Note: the PDK is modified. The flow below ran on ASAP7 with modified .lib files, in which the cells' delays, pin capacitances and power were randomly rescaled. The results are therefore not those of the original ASAP7. The other PDK files (.lef, .gds, wire RC) are unchanged.

$ cat src/rtl/mem_arbiter.sv
// mem_arbiter: two-port arbiter in front of a single-port synchronous-read
// memory. Port 0 is the CPU, port 1 a loader/debug master. Every access runs
// IDLE -> ISSUE -> RESP, so one access completes every three cycles.
module mem_arbiter #(
  parameter int DATA_WIDTH = 16,
  parameter int ADDR_WIDTH = 16,
  parameter bit FIXED_PRIO = 1'b0
) (
  input  logic                  CLK,
  input  logic                  RST,
  // port 0 (CPU)
  input  logic                  m0_req,
  input  logic                  m0_we,
  input  logic [ADDR_WIDTH-1:0] m0_addr,
  input  logic [DATA_WIDTH-1:0] m0_wdata,
  output logic                  m0_ack,
  output logic [DATA_WIDTH-1:0] m0_rdata,
  // port 1 (loader / debug)
  input  logic                  m1_req,
  input  logic                  m1_we,
  input  logic [ADDR_WIDTH-1:0] m1_addr,
  input  logic [DATA_WIDTH-1:0] m1_wdata,
  input  logic                  m1_lock,
  output logic                  m1_ack,
  output logic [DATA_WIDTH-1:0] m1_rdata,
  // memory side
  output logic [ADDR_WIDTH-1:0] mem_addr,
  output logic                  mem_we,
  output logic [DATA_WIDTH-1:0] mem_wdata,
  input  logic [DATA_WIDTH-1:0] mem_rdata,
  // status
  output logic                  busy,
  output logic                  owner
);

  typedef enum logic [1:0] {
    IDLE  = 2'd0,
    ISSUE = 2'd1,
    RESP  = 2'd2
  } state_t;

  state_t                  state_q, state_d;
  logic                    last_grant_q, last_grant_d;
  logic                    op_we_q, op_we_d;
  logic [ADDR_WIDTH-1:0]   mem_addr_q, mem_addr_d;
  logic                    mem_we_q, mem_we_d;
  logic [DATA_WIDTH-1:0]   mem_wdata_q, mem_wdata_d;

  // Per-port request views, indexed by port number so the winner can be
  // selected with a single index instead of duplicated muxes.
  logic [1:0]              req_vec;
  logic [1:0]              we_vec;
  logic [ADDR_WIDTH-1:0]   addr_vec  [2];
  logic [DATA_WIDTH-1:0]   wdata_vec [2];
  logic [1:0]              ack_vec;
  logic [DATA_WIDTH-1:0]   rdata_vec [2];

  logic                    any_req;
  logic                    grant_sel;

  assign req_vec   = {m1_req, m0_req};
  assign we_vec    = {m1_we, m0_we};
  assign addr_vec[0]  = m0_addr;
  assign addr_vec[1]  = m1_addr;
  assign wdata_vec[0] = m0_wdata;
  assign wdata_vec[1] = m1_wdata;
  assign any_req   = |req_vec;

  // Winner for the next grant; only meaningful while any_req is high.
  always_comb begin
    grant_sel = 1'b0;
    unique case (req_vec)
      2'b01: grant_sel = 1'b0;
      2'b10: grant_sel = 1'b1;
      2'b11: begin
        if (m1_lock && last_grant_q) begin
          // port 1 holds an active burst lock: it keeps the memory
          grant_sel = 1'b1;
        end else if (FIXED_PRIO) begin
          grant_sel = 1'b1;
        end else begin
          // round-robin: whoever did not go last wins the tie
          grant_sel = ~last_grant_q;
        end
      end
      default: grant_sel = 1'b0;
    endcase
  end

  // State and datapath registers, cleared asynchronously so an abort drops
  // the write strobe immediately.
  always_ff @(posedge CLK or posedge RST) begin
    if (RST) begin
      state_q      <= IDLE;
      last_grant_q <= 1'b1;
      op_we_q      <= 1'b0;
      mem_addr_q   <= '0;
      mem_we_q     <= 1'b0;
      mem_wdata_q  <= '0;
    end else begin
      state_q      <= state_d;
      last_grant_q <= last_grant_d;
      op_we_q      <= op_we_d;
      mem_addr_q   <= mem_addr_d;
      mem_we_q     <= mem_we_d;
      mem_wdata_q  <= mem_wdata_d;
    end
  end

  // Next-state logic: grant in IDLE, strobe memory in ISSUE, answer in RESP.
  always_comb begin
    state_d      = state_q;
    last_grant_d = last_grant_q;
    op_we_d      = op_we_q;
    mem_addr_d   = mem_addr_q;
    mem_we_d     = 1'b0;
    mem_wdata_d  = mem_wdata_q;
    unique case (state_q)
      IDLE: begin
        if (any_req) begin
          state_d      = ISSUE;
          last_grant_d = grant_sel;
          op_we_d      = we_vec[grant_sel];
          mem_addr_d   = addr_vec[grant_sel];
          mem_we_d     = we_vec[grant_sel];
          mem_wdata_d  = wdata_vec[grant_sel];
        end
      end
      ISSUE: begin
        // write strobe lasts exactly the ISSUE cycle
        state_d = RESP;
      end
      RESP: begin
        state_d = IDLE;
      end
      default: begin
        state_d = IDLE;
      end
    endcase
  end

  // Outputs: only the owner sees ack/rdata, and only during RESP.
  always_comb begin
    busy = (state_q != IDLE);
    for (int i = 0; i < 2; i++) begin
      ack_vec[i]   = 1'b0;
      rdata_vec[i] = '0;
    end
    if (state_q == RESP) begin
      ack_vec[last_grant_q] = 1'b1;
      if (!op_we_q) begin
        rdata_vec[last_grant_q] = mem_rdata;
      end
    end
  end

  assign m0_ack    = ack_vec[0];
  assign m1_ack    = ack_vec[1];
  assign m0_rdata  = rdata_vec[0];
  assign m1_rdata  = rdata_vec[1];
  assign mem_addr  = mem_addr_q;
  assign mem_we    = mem_we_q;
  assign mem_wdata = mem_wdata_q;
  assign owner     = last_grant_q;

endmodule

$ cat config.mk
export PLATFORM = asap7
export DESIGN_NAME = mem_arbiter
export DESIGN_NICKNAME = d
export VERILOG_FILES = /design/src/rtl/mem_arbiter.sv
export SDC_FILE = /design/constraint.sdc
export NUM_CORES = 1
export LEC_CHECK = 0
export BC_NLDM_LIB_FILES = /design/modified/asap7sc7p5t_AO_RVT_FF_nldm_211120.lib /design/modified/asap7sc7p5t_INVBUF_RVT_FF_nldm_220122.lib /design/modified/asap7sc7p5t_OA_RVT_FF_nldm_211120.lib /design/modified/asap7sc7p5t_SIMPLE_RVT_FF_nldm_211120.lib /design/modified/asap7sc7p5t_SEQ_RVT_FF_nldm_220123.lib
export BUFFER_PORTS_ARGS = -buffer_cell BUFx2_ASAP7_75t_R
export CAP_MARGIN = 20
export CORE_MARGIN = 1.2
export CORE_UTILIZATION = 45
export CORNER = BC
export CTS_CLUSTER_SIZE = 8
export DETAILED_ROUTE_END_ITERATION = 10
export PLACE_DENSITY_LB_ADDON = 0.2
export SYNTH_ARGS = -nofsm -noshare
export SYNTH_HDL_FRONTEND = slang
export SYNTH_SLANG_ARGS = --single-unit
$ cat constraint.sdc
# times in ps, capacitances in fF
create_clock -name CLK -period 314 [get_ports CLK]
set_input_delay 62.8 -clock CLK [delete_from_list [all_inputs] [get_ports CLK]]
set_output_delay 62.8 -clock CLK [all_outputs]
set_load 1 [all_outputs]
$ cat asap7_excerpts/config.mk
# From asap7/config.mk (excerpt)
# A value set with ?= is a default, which the design's own settings replace.
export DONT_USE_CELLS          = *x1p*_ASAP7* *xp*_ASAP7*
export DONT_USE_CELLS          += SDF* ICG*
export MIN_ROUTING_LAYER       ?= M2
export MIN_CLK_ROUTING_LAYER   ?= M4
export MAX_ROUTING_LAYER       ?= M7
$ cat asap7_excerpts/tech.lef
# From asap7/lef/asap7_tech_1x_201209.lef (excerpt)
LAYER M2
  TYPE ROUTING ;
  DIRECTION HORIZONTAL ;
  WIDTH 0.018 ;
  PITCH 0.045 0.036 ;
END M2
LAYER M3
  TYPE ROUTING ;
  DIRECTION VERTICAL ;
  PITCH 0.036 ;
  WIDTH 0.018 ;
END M3
LAYER M4
  TYPE ROUTING ;
  DIRECTION HORIZONTAL ;
  PITCH 0.048 ;
  WIDTH 0.024 ;
END M4
LAYER M5
  TYPE ROUTING ;
  DIRECTION VERTICAL ;
  PITCH 0.048 ;
  WIDTH 0.024 ;
END M5
LAYER M6
  TYPE ROUTING ;
  DIRECTION HORIZONTAL ;
  PITCH 0.064 ;
  WIDTH 0.032 ;
END M6
LAYER M7
  TYPE ROUTING ;
  DIRECTION VERTICAL ;
  PITCH 0.064 ;
  WIDTH 0.032 ;
  TYPE ROUTING ;
  DIRECTION VERTICAL ;
END M7
# From asap7/lef/asap7sc7p5t_28_R_1x_220121a.lef (excerpt)
SITE asap7sc7p5t
  CLASS CORE ;
  SIZE 0.054 BY 0.270 ;
END asap7sc7p5t
$ cat asap7_excerpts/setRC.tcl
# From asap7/setRC.tcl (excerpt)
# kohm/um and fF/um, for estimates until the routed wires are extracted.
set_layer_rc -layer M2 -resistance 4.62311E-02 -capacitance 1.84542E-01
set_layer_rc -layer M3 -resistance 3.63251E-02 -capacitance 1.53955E-01
set_layer_rc -layer M4 -resistance 2.03083E-02 -capacitance 1.89434E-01
set_layer_rc -layer M5 -resistance 1.93005E-02 -capacitance 1.71593E-01
set_layer_rc -layer M6 -resistance 1.18619E-02 -capacitance 1.76146E-01
set_layer_rc -layer M7 -resistance 1.25311E-02 -capacitance 1.47030E-01
set_wire_rc -signal -resistance 3.23151E-02 -capacitance 1.73323E-01
set_wire_rc -clock -resistance 5.13971E-02 -capacitance 1.44549E-01
$ cat asap7_excerpts/modified/cells.lib
/* modified .lib (not the original values) */
/* Excerpt of the modified library that the flow read. It holds, for a selection of cell families,
   the type with the most instances after synthesis (run 1). Some cells of the worst setup path
   after layout (run 1) are included. Some of that path's arcs have their delay table, with only the
   index points near the path's slews and loads. The other tables are samples, cut to their first
   index points. Units and nominal conditions, the same in each file, are given once. Everything
   else is left out. */
/* /design/modified/asap7sc7p5t_AO_RVT_FF_nldm_211120.lib (modified) */
library (asap7sc7p5t_AO_RVT_FF_nldm_211120) {
  delay_model : table_lookup;
  capacitive_load_unit (1,ff);
  leakage_power_unit : "1pW";
  time_unit : "1ps";
  voltage_unit : "1V";
  nom_voltage : 0.77;
  lu_table_template (delay_template_7x7_x1) {
    variable_1 : input_net_transition;
    variable_2 : total_output_net_capacitance;
  }
  cell (AO31x2_ASAP7_75t_R) {
    area : 0.23328;
    leakage_power () {
      value : 94.9611;
    }
    pin (Y) {
      direction : output;
      function : "(A1 * A2 * A3) + (B)";
      timing () {
        related_pin : "A1";
        timing_sense : positive_unate;
        timing_type : combinational;
        cell_rise (delay_template_7x7_x1) {
          index_1 ("5, 10, 20");
          index_2 ("1.44, 2.88, 5.76");
          values ( \
            "19.9738, 23.2925, 28.9912", \
            "21.7898, 25.1091, 30.7255", \
            "25.0156, 28.3378, 34.0374" \
          );
        }
      }
    }
    pin (A1) {
      direction : input;
      capacitance : 1.22424;
    }
    pin (A2) {
      direction : input;
      capacitance : 1.14609;
    }
    pin (A3) {
      direction : input;
      capacitance : 1.13612;
    }
    pin (B) {
      direction : input;
      capacitance : 0.986011;
    }
  }
}
/* /design/modified/asap7sc7p5t_INVBUF_RVT_FF_nldm_220122.lib (modified) */
library (asap7sc7p5t_INVBUF_RVT_FF_nldm_211120) {
  lu_table_template (delay_template_7x7_x1) {
    variable_1 : input_net_transition;
    variable_2 : total_output_net_capacitance;
  }
  cell (BUFx2_ASAP7_75t_R) {
    area : 0.0729;
    leakage_power () {
      value : 58.2757;
    }
    pin (Y) {
      direction : output;
      function : "A";
      timing () {
        related_pin : "A";
        timing_sense : positive_unate;
        timing_type : combinational;
        cell_rise (delay_template_7x7_x1) {
          index_1 ("10, 20");
          index_2 ("1.44, 2.88, 5.76");
          values ( \
            "21.9938, 25.5233, 31.8018", \
            "26.1748, 29.6823, 35.9449" \
          );
        }
      }
    }
    pin (A) {
      direction : input;
      capacitance : 0.565501;
    }
  }
  cell (INVx1_ASAP7_75t_R) {
    area : 0.04374;
    leakage_power () {
      value : 26.093;
    }
    pin (Y) {
      direction : output;
      function : "!A";
      timing () {
        related_pin : "A";
        timing_sense : negative_unate;
        timing_type : combinational;
        cell_rise (delay_template_7x7_x1) {
          index_1 ("5, 10, 20");
          index_2 ("0.72, 1.44");
          values ( \
            "4.47881, 6.18182", \
            "5.75337, 7.632", \
            "7.55712, 10.0525" \
          );
        }
      }
    }
    pin (A) {
      direction : input;
      capacitance : 0.936691;
    }
  }
}
/* /design/modified/asap7sc7p5t_OA_RVT_FF_nldm_211120.lib (modified) */
library (asap7sc7p5t_OA_RVT_FF_nldm_211120) {
  lu_table_template (delay_template_7x7_x1) {
    variable_1 : input_net_transition;
    variable_2 : total_output_net_capacitance;
  }
  power_lut_template (power_template_7x7_x1) {
    variable_1 : input_transition_time;
    variable_2 : total_output_net_capacitance;
  }
  cell (OA211x2_ASAP7_75t_R) {
    area : 0.11664;
    leakage_power () {
      value : 69.2181;
    }
    pin (Y) {
      direction : output;
      function : "(A1 * B * C) + (A2 * B * C)";
      timing () {
        related_pin : "A1";
        timing_sense : positive_unate;
        timing_type : combinational;
        cell_rise (delay_template_7x7_x1) {
          index_1 ("5, 10, 20");
          index_2 ("1.44, 2.88");
          values ( \
            "17.0359, 19.5743", \
            "18.2853, 20.7394", \
            "20.6906, 23.2044" \
          );
        }
      }
      internal_power () {
        related_pin : "C";
        when : "(!A1 * A2 * B)";
        rise_power (power_template_7x7_x1) {
          index_1 ("5, 10");
          index_2 ("1.44, 2.88, 5.76");
          values ( \
            "0.326526, 0.335062, 0.3482", \
            "0.323498, 0.331745, 0.344997" \
          );
        }
      }
    }
    pin (A1) {
      direction : input;
      capacitance : 0.730574;
    }
    pin (A2) {
      direction : input;
      capacitance : 0.770066;
    }
    pin (B) {
      direction : input;
      capacitance : 0.589973;
    }
    pin (C) {
      direction : input;
      capacitance : 0.603802;
    }
  }
}
/* /design/modified/asap7sc7p5t_SIMPLE_RVT_FF_nldm_211120.lib (modified) */
library (asap7sc7p5t_SIMPLE_RVT_FF_nldm_250407) {
  lu_table_template (delay_template_7x7) {
    variable_1 : input_net_transition;
    variable_2 : total_output_net_capacitance;
  }
  power_lut_template (power_template_7x7) {
    variable_1 : input_transition_time;
    variable_2 : total_output_net_capacitance;
  }
  cell (AND3x1_ASAP7_75t_R) {
    area : 0.08748;
    cell_leakage_power : 69.6409;
    leakage_power () {
      value : 69.6409;
    }
    pin (Y) {
      direction : output;
      function : "(A * B * C)";
      timing () {
        related_pin : "C";
        timing_sense : positive_unate;
        timing_type : combinational;
        cell_rise (delay_template_7x7) {
          index_1 ("40, 80");
          index_2 ("0.72, 1.44");
          values ( \
            "21.1443, 23.8798", \
            "23.8726, 26.6795" \
          );
        }
      }
    }
    pin (A) {
      direction : input;
      capacitance : 0.93425;
    }
    pin (B) {
      direction : input;
      capacitance : 0.875799;
    }
    pin (C) {
      direction : input;
      capacitance : 0.922946;
    }
  }
  cell (AND3x2_ASAP7_75t_R) {
    area : 0.10206;
    pin (Y) {
      direction : output;
      function : "(A * B * C)";
      timing () {
        related_pin : "A";
        timing_sense : positive_unate;
        timing_type : combinational;
        cell_rise (delay_template_7x7) {
          index_1 ("20, 40, 80, 160");
          index_2 ("11.52, 23.04");
          values ( \
            "40.858, 56.7878", \
            "45.5941, 61.5735", \
            "51.8912, 68.1117", \
            "60.8276, 76.8921" \
          );
        }
      }
    }
    pin (A) {
      direction : input;
      capacitance : 0.9354;
    }
    pin (B) {
      direction : input;
      capacitance : 0.875639;
    }
    pin (C) {
      direction : input;
      capacitance : 0.923091;
    }
  }
  cell (NAND2x2_ASAP7_75t_R) {
    area : 0.1458;
    cell_leakage_power : 124.14;
    leakage_power () {
      value : 124.14;
    }
    pin (Y) {
      direction : output;
      function : "(!A) + (!B)";
      timing () {
        related_pin : "A";
        timing_sense : negative_unate;
        timing_type : combinational;
        cell_rise (delay_template_7x7) {
          index_1 ("5, 10, 20");
          index_2 ("1.44, 2.88, 5.76");
          values ( \
            "7.85627, 9.91427, 13.909", \
            "9.53559, 11.6061, 15.6263", \
            "12.4697, 14.948, 19.1422" \
          );
        }
      }
    }
    pin (A) {
      direction : input;
      capacitance : 2.68684;
    }
    pin (B) {
      direction : input;
      capacitance : 2.84385;
    }
  }
  cell (NOR2x1_ASAP7_75t_R) {
    area : 0.08748;
    cell_leakage_power : 30.2761;
    leakage_power () {
      value : 30.2761;
    }
    pin (Y) {
      direction : output;
      function : "(!A * !B)";
      timing () {
        related_pin : "A";
        timing_sense : negative_unate;
        timing_type : combinational;
        cell_rise (delay_template_7x7) {
          index_1 ("5, 10, 20");
          index_2 ("0.72, 1.44");
          values ( \
            "10.6399, 13.6022", \
            "12.551, 15.6079", \
            "15.0132, 18.6578" \
          );
        }
      }
    }
    pin (A) {
      direction : input;
      capacitance : 1.53611;
    }
    pin (B) {
      direction : input;
      capacitance : 1.55691;
    }
  }
  cell (OR3x1_ASAP7_75t_R) {
    area : 0.08748;
    cell_leakage_power : 61.8857;
    leakage_power () {
      value : 61.8857;
    }
    pin (Y) {
      direction : output;
      function : "(A) + (B) + (C)";
      timing () {
        related_pin : "A";
        timing_sense : positive_unate;
        timing_type : combinational;
        cell_rise (delay_template_7x7) {
          index_1 ("5, 10, 20");
          index_2 ("0.72, 1.44, 2.88");
          values ( \
            "16.576, 20.0297, 26.5032", \
            "18.9111, 22.3692, 28.8551", \
            "22.1006, 25.6085, 32.1832" \
          );
        }
      }
      internal_power () {
        related_pin : "C";
        rise_power (power_template_7x7) {
          index_1 ("5, 10, 20");
          index_2 ("0.72, 1.44");
          values ( \
            "0.651401, 0.672718", \
            "0.635184, 0.652135", \
            "0.619973, 0.63513" \
          );
        }
      }
    }
    pin (A) {
      direction : input;
      capacitance : 0.862877;
    }
    pin (B) {
      direction : input;
      capacitance : 0.809407;
    }
    pin (C) {
      direction : input;
      capacitance : 0.853074;
    }
  }
  cell (TIEHIx1_ASAP7_75t_R) {
    area : 0.04374;
    cell_leakage_power : 1.15025;
    leakage_power () {
      value : 1.15025;
    }
    pin (H) {
      direction : output;
      function : "1";
    }
  }
}
/* /design/modified/asap7sc7p5t_SEQ_RVT_FF_nldm_220123.lib (modified) */
library (asap7sc7p5t_SEQ_RVT_FF_nldm_220123) {
  lu_table_template (delay_template_7x7) {
    variable_1 : input_net_transition;
    variable_2 : total_output_net_capacitance;
  }
  power_lut_template (passive_power_template_7x1) {
    variable_1 : input_transition_time;
  }
  cell (DFFASRHQNx1_ASAP7_75t_R) {
    area : 0.37908;
    leakage_power () {
      value : 205.925;
    }
    pin (QN) {
      direction : output;
      function : "IQN";
      timing () {
        related_pin : "CLK";
        timing_sense : non_unate;
        timing_type : rising_edge;
        cell_rise (delay_template_7x7) {
          index_1 ("10, 20, 40");
          index_2 ("2.88, 5.76");
          values ( \
            "66.9668, 80.5132", \
            "70.7575, 84.3081", \
            "76.2572, 89.8068" \
          );
        }
      }
    }
    pin (CLK) {
      direction : input;
      capacitance : 0.508184;
      internal_power () {
        when : "(!D * !RESETN * !SETN * !QN)";
        rise_power (passive_power_template_7x1) {
          index_1 ("5, 10, 20");
          values ( \
            "0.531855, 0.524159, 0.516705" \
          );
        }
      }
    }
    pin (D) {
      direction : input;
      capacitance : 0.629663;
    }
    pin (RESETN) {
      direction : input;
      capacitance : 0.810938;
    }
    pin (SETN) {
      direction : input;
      capacitance : 1.1761;
    }
    ff (IQN,IQNN) {
      clear : "!SETN";
      clocked_on : "CLK";
      next_state : "!D";
      preset : "!RESETN";
    }
  }
}
# results with the modified .lib
## Use of the excerpt's cells after synthesis (run 1)

Instances and area:

| cell type | count | area (µm²) |
|---|---|---|
| OR3x1 | 65 | 5.686 |
| INVx1 | 39 | 1.706 |
| DFFASRHQNx1 | 37 | 14.026 |
| AND3x1 | 34 | 2.974 |
| OA211x2 | 32 | 3.732 |
| BUFx2 | 20 | 1.458 |
| AO31x2 | 1 | 0.233 |
| NAND2x2 | 1 | 0.146 |
| NOR2x1 | 1 | 0.087 |
| TIEHIx1 | 1 | 0.044 |
| other types (11) | 14 | 1.808 |
| all cells | 245 | 31.901 |

## Cell delays on the worst setup path of the routed design (run 1)

Loads are pin plus wire capacitance. Wire resistance can move a delay away from a plain table lookup.

| start of the path | value |
|---|---|
| path kind | register to output |
| clock arrival at the launching flip-flop | 58.5 ps |

Arc by arc:

| cell type | arc | transitions | input wire delay (ps) | input slew (ps) | fanout | load (fF) | cell delay (ps) |
|---|---|---|---|---|---|---|---|
| DFFASRHQNx1 | CLK->QN | rise->rise | 0.0 | 34.7 | 4 | 4.29 | 81.2 |
| AND3x2 | A->Y | rise->rise | 0.5 | 51.5 | 17 | 17.48 | 54.7 |
| AND3x1 | C->Y | rise->rise | 2.4 | 62.4 | 1 | 0.72 | 22.7 |
| BUFx2 | A->Y | rise->rise | 0.1 | 10.7 | 1 | 1.38 | 22.1 |

| at the end point | value |
|---|---|
| arrival | 242.4 ps |
| data required time | 251.2 ps |
| setup slack | 8.8 ps |

# results with the modified .lib
==> summary.txt, run 1 <==
Slew @ Worst Pin -> 145 ps
Fmax -> 3280 MHz
Total gr overflow -> 0
Post-detailed-route count of antenna-violating nets -> 0
Residual DRC -> 0
DR WL/cell -> 1.86 um
ANT cells -> 0
Total number of clock tree sinks -> 37
Most frequent cells in the layout -> BUFx2, OR3x1, INVx1
Largest area contributor in the netlist -> DFFASRHQNx1
Power consumption -> 1.35 mW
Minimum clock period -> 305 ps
Final hold slack -> 13.5 ps
Status -> completed
R2r setup slk -> 17 ps
Kind of critical path -> flip-flop to output port
CTS root buffer -> BUFx2
Cell Area, Placed -> 44.9 um^2
Die X-Extent -> 10.8 um
GRT Overall Usage -> 9.27%
Setup Skew -> 4.11 ps
Library cells used by synthesis -> 21
VDD IR max -> 6.76 mV
Area grow syn2layout -> 44.0%
Die height -> 10.8 um
Vias in the first global route -> 2895
Total CTS buffers -> 5
Data arrival time of the critical path -> 242 ps
Mean Syn Cell Area -> 0.130 um^2
Worst skew pair latency -> 59 ps
Top cell type's share of synthesized area -> 44.0%
Nets -> 515
WP buf/inv -> 1
Global-route wire length before repair -> 1370 um
Seq/Total Area, Yosys -> 44.0%
Overall routed net length -> 906 um
Crit Path Max Fanout -> 17
Mapped Area -> 31.9 um^2
Max-slew headroom -> 54.5%
RSZ-0062 raised after global routing -> yes
CTS tree -> done
Finished Cell Area -> 45.9 um^2
HPWL Detailed -> 701 um
Clk pin slew, worst setup/hold paths -> 38 ps
Worst setup EP type -> output port
Critical-path cell list -> AND3x2 > AND3x1 > BUFx2
Nature of the critical path startpoint -> flip-flop
Core area -> 67.8 um^2
Setup-failing EPs final -> 0
Initial Util -> 47.1%
Maxcap violations -> 0
Cell family with most CP delay -> flip-flops
Die footprint -> 117 um^2
Crit-path slowest cell -> DFFASRHQNx1
Power density over cell area -> 29400 mW/mm^2
Count of final hold-check violations -> 0
Detailed Route Iter0 Violations -> 83
Hold Buf Count CTS -> 0
Commonest non-fill, non-tap cell in the layout -> BUFx2
Vias per inst -> 6.28
Required @ worst endpoint -> 251 ps
Clk buf depth -> 2
Share of cells above drive strength 1 -> 50.0%
Final period utilization -> 97.2%
Ports -> 156
Gpl congestion -> 0.563
Row Count -> 30
Largest net degree at the start of global routing -> 36
Fin. max-slew vios -> 0
Routed vias -> 3063
DRT Pass-1 Iters -> 3
PortBufs -> 155
Worst path max stage delay -> 81 ps
Leakage power -> 19.6 nW
H-Tree Depth -> 2
Hold Path Class -> input pin to asynchronous set/reset pin
Seq cells post-synth -> 37
Largest cells by area after synthesis -> DFFASRHQNx1, OR3x1, OA211x2
Cell count after synthesis -> 245
Syn. warnings -> 1
==> routing by layer <==
layer  global-route usage, %  wire (um)  vias up  part of all wire [%]
M6                         0          0        0                     0
M4                      4.61        129       89                    14
M7                         0          0        -                     0
M3                      17.4        396      284                    44
M5                      4.85         89        0                   9.8
M2                      18.8        290     1521                    32
M1                         -          -     1169                     -
==> layout make-up <==
type                    count  area (um^2)
repair buffers            164         12.2
well taps                  60         1.75
tie cells                  37         1.62
clock buffers               7        0.554
multi-input cells         143         14.0
fillers                   415         21.9
inverters                  40         1.76
flip-flops and latches     37         14.0
==> state kept, by name, summed over array words and instances (netlist names) <==
name       cells
mem_we         1
state_q        2
owner          1
op_we_q        1
mem_wdata     16
mem_addr      16
==> cell families (layout without fill, tap and decap cells) <==
family | after synthesis | after routing | synth area share, %
flip-flops | 37 | 37 | 44.0
buffers and inverters | 64 | 211 | 12.5
AND/OR/NAND/NOR | 105 | 105 | 29.0
other | 1 | 37 | 0.137
AO/OA/AOI/OAI | 38 | 38 | 14.4
==> final timing paths <==
kind / from / end / depth (start not counted)
setup / recovery: state_q[0]$_DFFE_PP0P_ / m0_rdata[4] / 3
hold / removal: RST / mem_wdata[2]$_DFFE_PP0P_ / 2
setup reg to reg: state_q[0]$_DFFE_PP0P_ / mem_addr[6]$_DFFE_PP0P_ / 6
hold reg to reg: mem_addr[8]$_DFFE_PP0P_ / mem_addr[8]$_DFFE_PP0P_ / 2
max in group asynchronous: RST / mem_addr[8]$_DFFE_PP0P_ / 3
min in group CLK: m0_we / op_we_q$_DFFE_PP0P_ / 3
==> Yosys cell counts <==
library cell / count
AO21x1: 1
BUFx12f: 2
AO22x1: 1
OA211x2: 32
AO21x2: 1
OA31x2: 1
NAND2x2: 1
OA21x2: 1
AND3x1: 34
AND2x2: 3
INVx2: 1
NOR2x1: 1
BUFx2: 20
BUFx6f: 1
TIEHIx1: 1
INVx1: 39
NAND2x1: 1
DFFASRHQNx1: 37
AO31x2: 1
OR3x1: 65
BUFx3: 1
==> stage by stage <==
stage / worst slack [ps] / instances / util (%) / TNS, ps
after floorplan: 35.6 / 281 / - / 0
after global placement: 42.6 / 477 / 66.2 / 0
after detailed placement: 41.6 / 477 / 66.2 / 0
after CTS: 1.71 / 488 / 67.7 / 0
after global routing: -1.37 / 488 / 67.7 / -5.15
final: 8.76 / 488 / 67.7 / 0
==> repair_timing <==
| action | 4_1_cts | 5_1_grt |
|---|---|---|
| endpoints found under the setup margin | 34 | 32 |
| cloned | 0 | 0 |
| resized for setup | 3 | 2 |
| setup buffers | 4 | 0 |
==> report_power, final <==
part | switching, mW | internal, mW
clock network | 0.0558 | 0.0374
registers | 0.0380 | 0.496
logic | 0.328 | 0.394
total | 0.422 | 0.928
No activity file was read; power rests on OpenSTA's default activity.
==> run 2: changes to the inputs <==
Settings changed: RECOVER_POWER set to 50.
# results with the modified .lib
==> summary.txt, run 2 (synthesis gave the netlist of run 1 again) <==
Largest net degree at the start of global routing -> 36 (unchanged)
VDD IR max -> 6.76 mV (about the same)
Cell family with most CP delay -> flip-flops (unchanged)
Logic pwr share -> 53.5% (about the same)
Global-route wire length before repair -> 1370 um (unchanged)
Share of cells above drive strength 1 -> 50.0% (unchanged)
Cell Area, Placed -> 44.9 um^2 (unchanged)
Residual DRC -> 0 (unchanged)
PortBufs -> 155 (unchanged)
Critical-path cell list -> AND3x2 > AND3x1 > BUFx2 (unchanged)
Utilization after layout -> 67.7% (about the same)
WP buf/inv -> 1 (unchanged)
Clk pin slew, worst setup/hold paths -> 38 ps (about the same)
Die footprint -> 117 um^2 (unchanged)
Die height -> 10.8 um (unchanged)
Vias per inst -> 6.28 (unchanged)
Ports -> 156 (unchanged)
Total number of clock tree sinks -> 37 (unchanged)
DRT Pass-1 Iters -> 3 (unchanged)
Detailed Route Iter0 Violations -> 83 (unchanged)
Crit-path slowest cell -> DFFASRHQNx1 (unchanged)
Routed length on M4 -> 129 um (unchanged)
Initial Util -> 47.1% (unchanged)
Commonest non-fill, non-tap cell in the layout -> BUFx2 (unchanged)
DR WL/cell -> 1.86 um (unchanged)
Status -> completed (unchanged)
Pint -> 0.928 mW (about the same)
Worst slack at placement -> 41.6 ps (unchanged)
Worst path max stage delay -> 81 ps (about the same)
Slew @ Worst Pin -> 145 ps (unchanged)
Routed length on M2 -> 290 um (unchanged)
Power consumption -> 1.35 mW (about the same)
Setup-failing EPs final -> 0 (unchanged)
ANT cells -> 0 (unchanged)
Sequential Power Share -> 39.6% (about the same)
Data arrival time of the critical path -> 242 ps (about the same)
Total gr overflow -> 0 (unchanged)
Power density over cell area -> 29400 mW/mm^2 (about the same)
Row Count -> 30 (unchanged)
Area grow syn2layout -> 43.9% (was 44.0%)
Count of final hold-check violations -> 0 (unchanged)
Post-detailed-route count of antenna-violating nets -> 0 (unchanged)
RSZ-0062 raised after global routing -> yes (unchanged)
Total CTS buffers -> 5 (unchanged)
Finished Cell Area -> 45.9 um^2 (about the same)
Most frequent cells in the layout -> BUFx2, OR3x1, INVx1 (unchanged)
Routed vias -> 3063 (unchanged)
CTS tree -> done (unchanged)
Switching fraction of total power -> 31.2% (about the same)
Hold Path Class -> input pin to asynchronous set/reset pin (unchanged)
CTS root buffer -> BUFx2 (unchanged)
Leakage power -> 19.6 nW (about the same)
Required @ worst endpoint -> 251 ps (about the same)
Kind of critical path -> flip-flop to output port (unchanged)
Die X-Extent -> 10.8 um (unchanged)
Power share of the clock group -> 6.9% (about the same)
Overall routed net length -> 906 um (unchanged)
Final WS setup -> 8.76 ps (about the same)
Setup Skew -> 4.11 ps (about the same)
Psw -> 0.422 mW (about the same)
HPWL Detailed -> 701 um (unchanged)
Final period utilization -> 97.2% (about the same)
Minimum clock period -> 305 ps (about the same)
Worst setup EP type -> output port (unchanged)
H-Tree Depth -> 2 (unchanged)
Fin. max-slew vios -> 0 (unchanged)
Nature of the critical path startpoint -> flip-flop (unchanged)
Nets -> 515 (unchanged)
Max-slew headroom -> 54.5% (unchanged)
Crit Path Max Fanout -> 17 (unchanged)
GRT Overall Usage -> 9.27% (unchanged)
Vias in the first global route -> 2895 (unchanged)
Maxcap violations -> 0 (unchanged)
Clk buf depth -> 2 (unchanged)
Worst skew pair latency -> 59 ps (about the same)
Gpl congestion -> 0.563 (unchanged)
Fmax -> 3280 MHz (about the same)
Core area -> 67.8 um^2 (unchanged)
Routed wl M3 -> 396 um (unchanged)
[run 2: worst reg2reg max path, stage by stage (launching register included)]
cell	delay [ps]
DFFASRHQNx1	81
BUFx3	35
NAND2x2	8
AO21x2	44
BUFx6f	49
OR3x1	52
OA211x2	27
[run 2: worst paths after layout]
check | startpoint | end | slack (ps) | cells past startpoint
max in group asynchronous | RST | mem_addr[8]$_DFFE_PP0P_ | 192 | 3
worst max-delay path | state_q[0]$_DFFE_PP0P_ | m0_rdata[4] | 9 | 3
worst min-delay path | RST | mem_wdata[2]$_DFFE_PP0P_ | 13 | 2
worst max register to register | state_q[0]$_DFFE_PP0P_ | mem_addr[6]$_DFFE_PP0P_ | 17 | 6
min in group CLK | m0_we | op_we_q$_DFFE_PP0P_ | 37 | 3
worst min register to register | mem_addr[8]$_DFFE_PP0P_ | mem_addr[8]$_DFFE_PP0P_ | 64 | 2
[run 2: timing repair]
action                                  CTS  global route
pin swaps                                 0             0
setup buffers                             4             0
hold buffers                              0             0
endpoints found under the setup margin   34            32
resized for setup                         3             2
[run 2: routing by layer]
| metal | share of wire (%) | track usage, % | vias to the layer above |
|---|---|---|---|
| M1 | - | - | 1169 |
| M2 | 32 | 18.8 | 1521 |
| M3 | 44 | 17.4 | 284 |
| M4 | 14 | 4.61 | 89 |
| M5 | 9.8 | 4.85 | 0 |
| M6 | 0 | 0 | 0 |
| M7 | 0 | 0 | - |
[run 2: area by class of cell]
class	count	area (um^2)
fill	416	21.9
clock buffer	7	0.554
inverter	40	1.76
tie	37	1.62
multi-input combinational	143	14.0
timing repair buffer	164	12.2
tap	60	1.75
sequential	37	14.0
[run 2: through the flow]
step	hold slack [ps]	setup TNS, ps	instances
floorplan	64.7	0	281
global placement	63.8	0	477
detailed placement	63.5	0	477
CTS	12.9	0	488
global route	13.6	-5.15	488
finish	13.3	0	488
[run 2: power groups by stage]
stage                     sequential, mW  clock, mW  combinational [mW]
after floorplan                    0.546          0               0.560
after global placement             0.548          0               0.695
after detailed placement           0.549          0               0.699
after CTS                          0.534     0.0943               0.723
after global routing               0.539     0.0986               0.750
final                              0.534     0.0932               0.722
==> run 3: changes to the inputs <==
Settings changed: CORE_UTILIZATION 45 to 48, CTS_CLUSTER_DIAMETER set to 50.
Clock period 314 ps to 355 ps, I/O delays scaled along.
# results with the modified .lib
==> summary.txt, run 3 (synthesis gave the netlist of run 1 again) <==
Ports -> 156 (unchanged)
Routed vias -> 3096 (was 3063)
Post-CTS Setup Bufs -> 0 (was 4)
Commonest non-fill, non-tap cell in the layout -> BUFx2 (unchanged)
Data arrival time of the critical path -> 269 ps (was 242 ps)
Worst skew pair latency -> 61 ps (was 59 ps)
HPWL Detailed -> 694 um (was 701 um)
Vias per inst -> 6.40 (was 6.28)
DRT Pass-1 Iters -> 4 (was 3)
Crit Path Max Fanout -> 17 (unchanged)
Slew @ Worst Pin -> 141 ps (was 145 ps)
Final period utilization -> 95.7%
Count of final hold-check violations -> 0 (unchanged)
RSZ-0062 raised after global routing -> no (was yes)
Area grow syn2layout -> 42.7% (was 43.9%)
CTS root buffer -> BUFx2 (unchanged)
Setup Skew -> 6.28 ps (was 4.11 ps)
Worst slack at placement -> 60.9 ps (was 41.6 ps)
Routed length on M4 -> 118 um (was 129 um)
GRT Overall Usage -> 9.44% (was 9.27%)
Total CTS buffers -> 5 (unchanged)
Post-detailed-route count of antenna-violating nets -> 0 (unchanged)
Nets -> 512 (was 515)
Most frequent cells in the layout -> BUFx2, OR3x1, INVx1 (unchanged)
Minimum clock period -> 340 ps
Critical-path cell list -> INVx1 > AND3x2 > AND3x1 > BUFx2 (was AND3x2 > AND3x1 > BUFx2)
Total gr overflow -> 0 (unchanged)
Total number of clock tree sinks -> 37 (unchanged)
Routed length on M2 -> 299 um (was 290 um)
Clk pin slew, worst setup/hold paths -> 41 ps (was 38 ps)
Status -> completed (unchanged)
Die X-Extent -> 10.6 um (was 10.8 um)
DR WL/cell -> 1.82 um (was 1.86 um)
Core area -> 63.4 um^2 (was 67.8 um^2)
Worst setup EP type -> output port (unchanged)
PortBufs -> 155 (unchanged)
CTS tree -> done (unchanged)
Leakage power -> 19.4 nW (was 19.6 nW)
Power density over cell area -> 26100 mW/mm^2 (was 29400 mW/mm^2)
Nature of the critical path startpoint -> flip-flop (unchanged)
Maxcap violations -> 0 (unchanged)
Fmax -> 2940 MHz
Crit-path slowest cell -> DFFASRHQNx1 (unchanged)
Die height -> 10.6 um (was 10.8 um)
Kind of critical path -> flip-flop to output port (unchanged)
Required @ worst endpoint -> 284 ps (was 251 ps)
Gpl congestion -> 0.560 (was 0.563)
Overall routed net length -> 883 um (was 906 um)
Global-route wire length before repair -> 1360 um (was 1370 um)
Final WS setup -> 15.4 ps (was 8.76 ps)
Dpl cells -> 476 (was 477)
Die footprint -> 111 um^2 (was 117 um^2)
Routed wl M3 -> 380 um (was 396 um)
Setup-failing EPs final -> 0 (unchanged)
Fin Setup TNS -> 0 ps (unchanged)
Max-slew headroom -> 55.8% (was 54.5%)
Vias in the first global route -> 2934 (was 2895)
Initial Util -> 50.3% (was 47.1%)
Residual DRC -> 0 (unchanged)
Worst path max stage delay -> 85 ps (was 81 ps)
Detailed Route Iter0 Violations -> 116 (was 83)
Share of cells above drive strength 1 -> 49.8% (was 50.0%)
Clk buf depth -> 2 (unchanged)
Finished Layout Cells -> 484 (was 488)
Largest net degree at the start of global routing -> 36 (unchanged)
VDD IR max -> 5.59 mV (was 6.76 mV)
Fin. max-slew vios -> 0 (unchanged)
H-Tree Depth -> 2 (unchanged)
Hold Path Class -> input pin to asynchronous set/reset pin (unchanged)
Hold Buf Count CTS -> 0 (unchanged)
Row Count -> 29 (was 30)
ANT cells -> 0 (unchanged)
-- run 3: worst paths after layout --
kind                                          startpoint                       end  slack [ps]  cells after the start
worst max-delay path                   owner$_DFFE_PP1P_              m1_rdata[14]          15                      4
worst min-delay path                                 RST  mem_wdata[3]$_DFFE_PP0P_          20                      2
worst max register to register    state_q[0]$_DFFE_PP0P_   mem_addr[5]$_DFFE_PP0P_          68                      5
worst min register to register  mem_wdata[1]$_DFFE_PP0P_  mem_wdata[1]$_DFFE_PP0P_          64                      2
max in group asynchronous                            RST          mem_we$_DFF_PP0_         223                      3
min in group CLK                                   m0_we       op_we_q$_DFFE_PP0P_          42                      3
-- run 3: through the flow --
| stage | power, mW | hold slack, ps | instance area (um^2) | util (%) |
|---|---|---|---|---|
| floorplan | 0.979 | 64.7 | 33.5 | - |
| global placement | 1.11 | 63.4 | 45.0 | 70.9 |
| detailed placement | 1.11 | 63.6 | 45.0 | 70.9 |
| CTS | 1.19 | 20.2 | 45.5 | 71.8 |
| global route | 1.22 | 17.5 | 45.5 | 71.8 |
| finish | 1.19 | 19.5 | 45.5 | 71.8 |
-- run 3: layout make-up --
class | instances | area, um^2
flip-flops and latches | 37 | 14.0
tie cells | 37 | 1.62
inverters | 40 | 1.76
repair buffers | 161 | 12.0
fillers | 367 | 17.9
well taps | 58 | 1.69
clock inverters | 2 | 0.131
multi-input cells | 143 | 13.9
clock buffers | 6 | 0.437
-- run 3: what timing repair did --
action	in CTS	in global routing
gates cloned	0	0
setup endpoints to repair	17	17
hold endpoints to repair	0	0
gates resized for setup	1	1
-- run 3: critical path, delay by kind of cell, from the launching register on --
kind / cells / cell delay [ps]
flip-flops: 1 / 85
AND/OR/NAND/NOR: 2 / 71
buffers and inverters: 2 / 45
-- run 3: per-layer routing --
layer | GRT usage (%) | vias up | part of all wire (%)
M7 | 0 | - | 0
M1 | - | 1164 | -
M6 | 0 | 0 | 0
M2 | 20.7 | 1558 | 34
M3 | 16.5 | 289 | 43
M5 | 5.31 | 0 | 9.6
M4 | 4.43 | 85 | 13
-- run 3: power by group --
part           internal (mW)  switching, mW  leakage (nW)
registers              0.439         0.0382          4.87
clock network         0.0300         0.0550         0.240
logic                  0.343          0.283          14.3
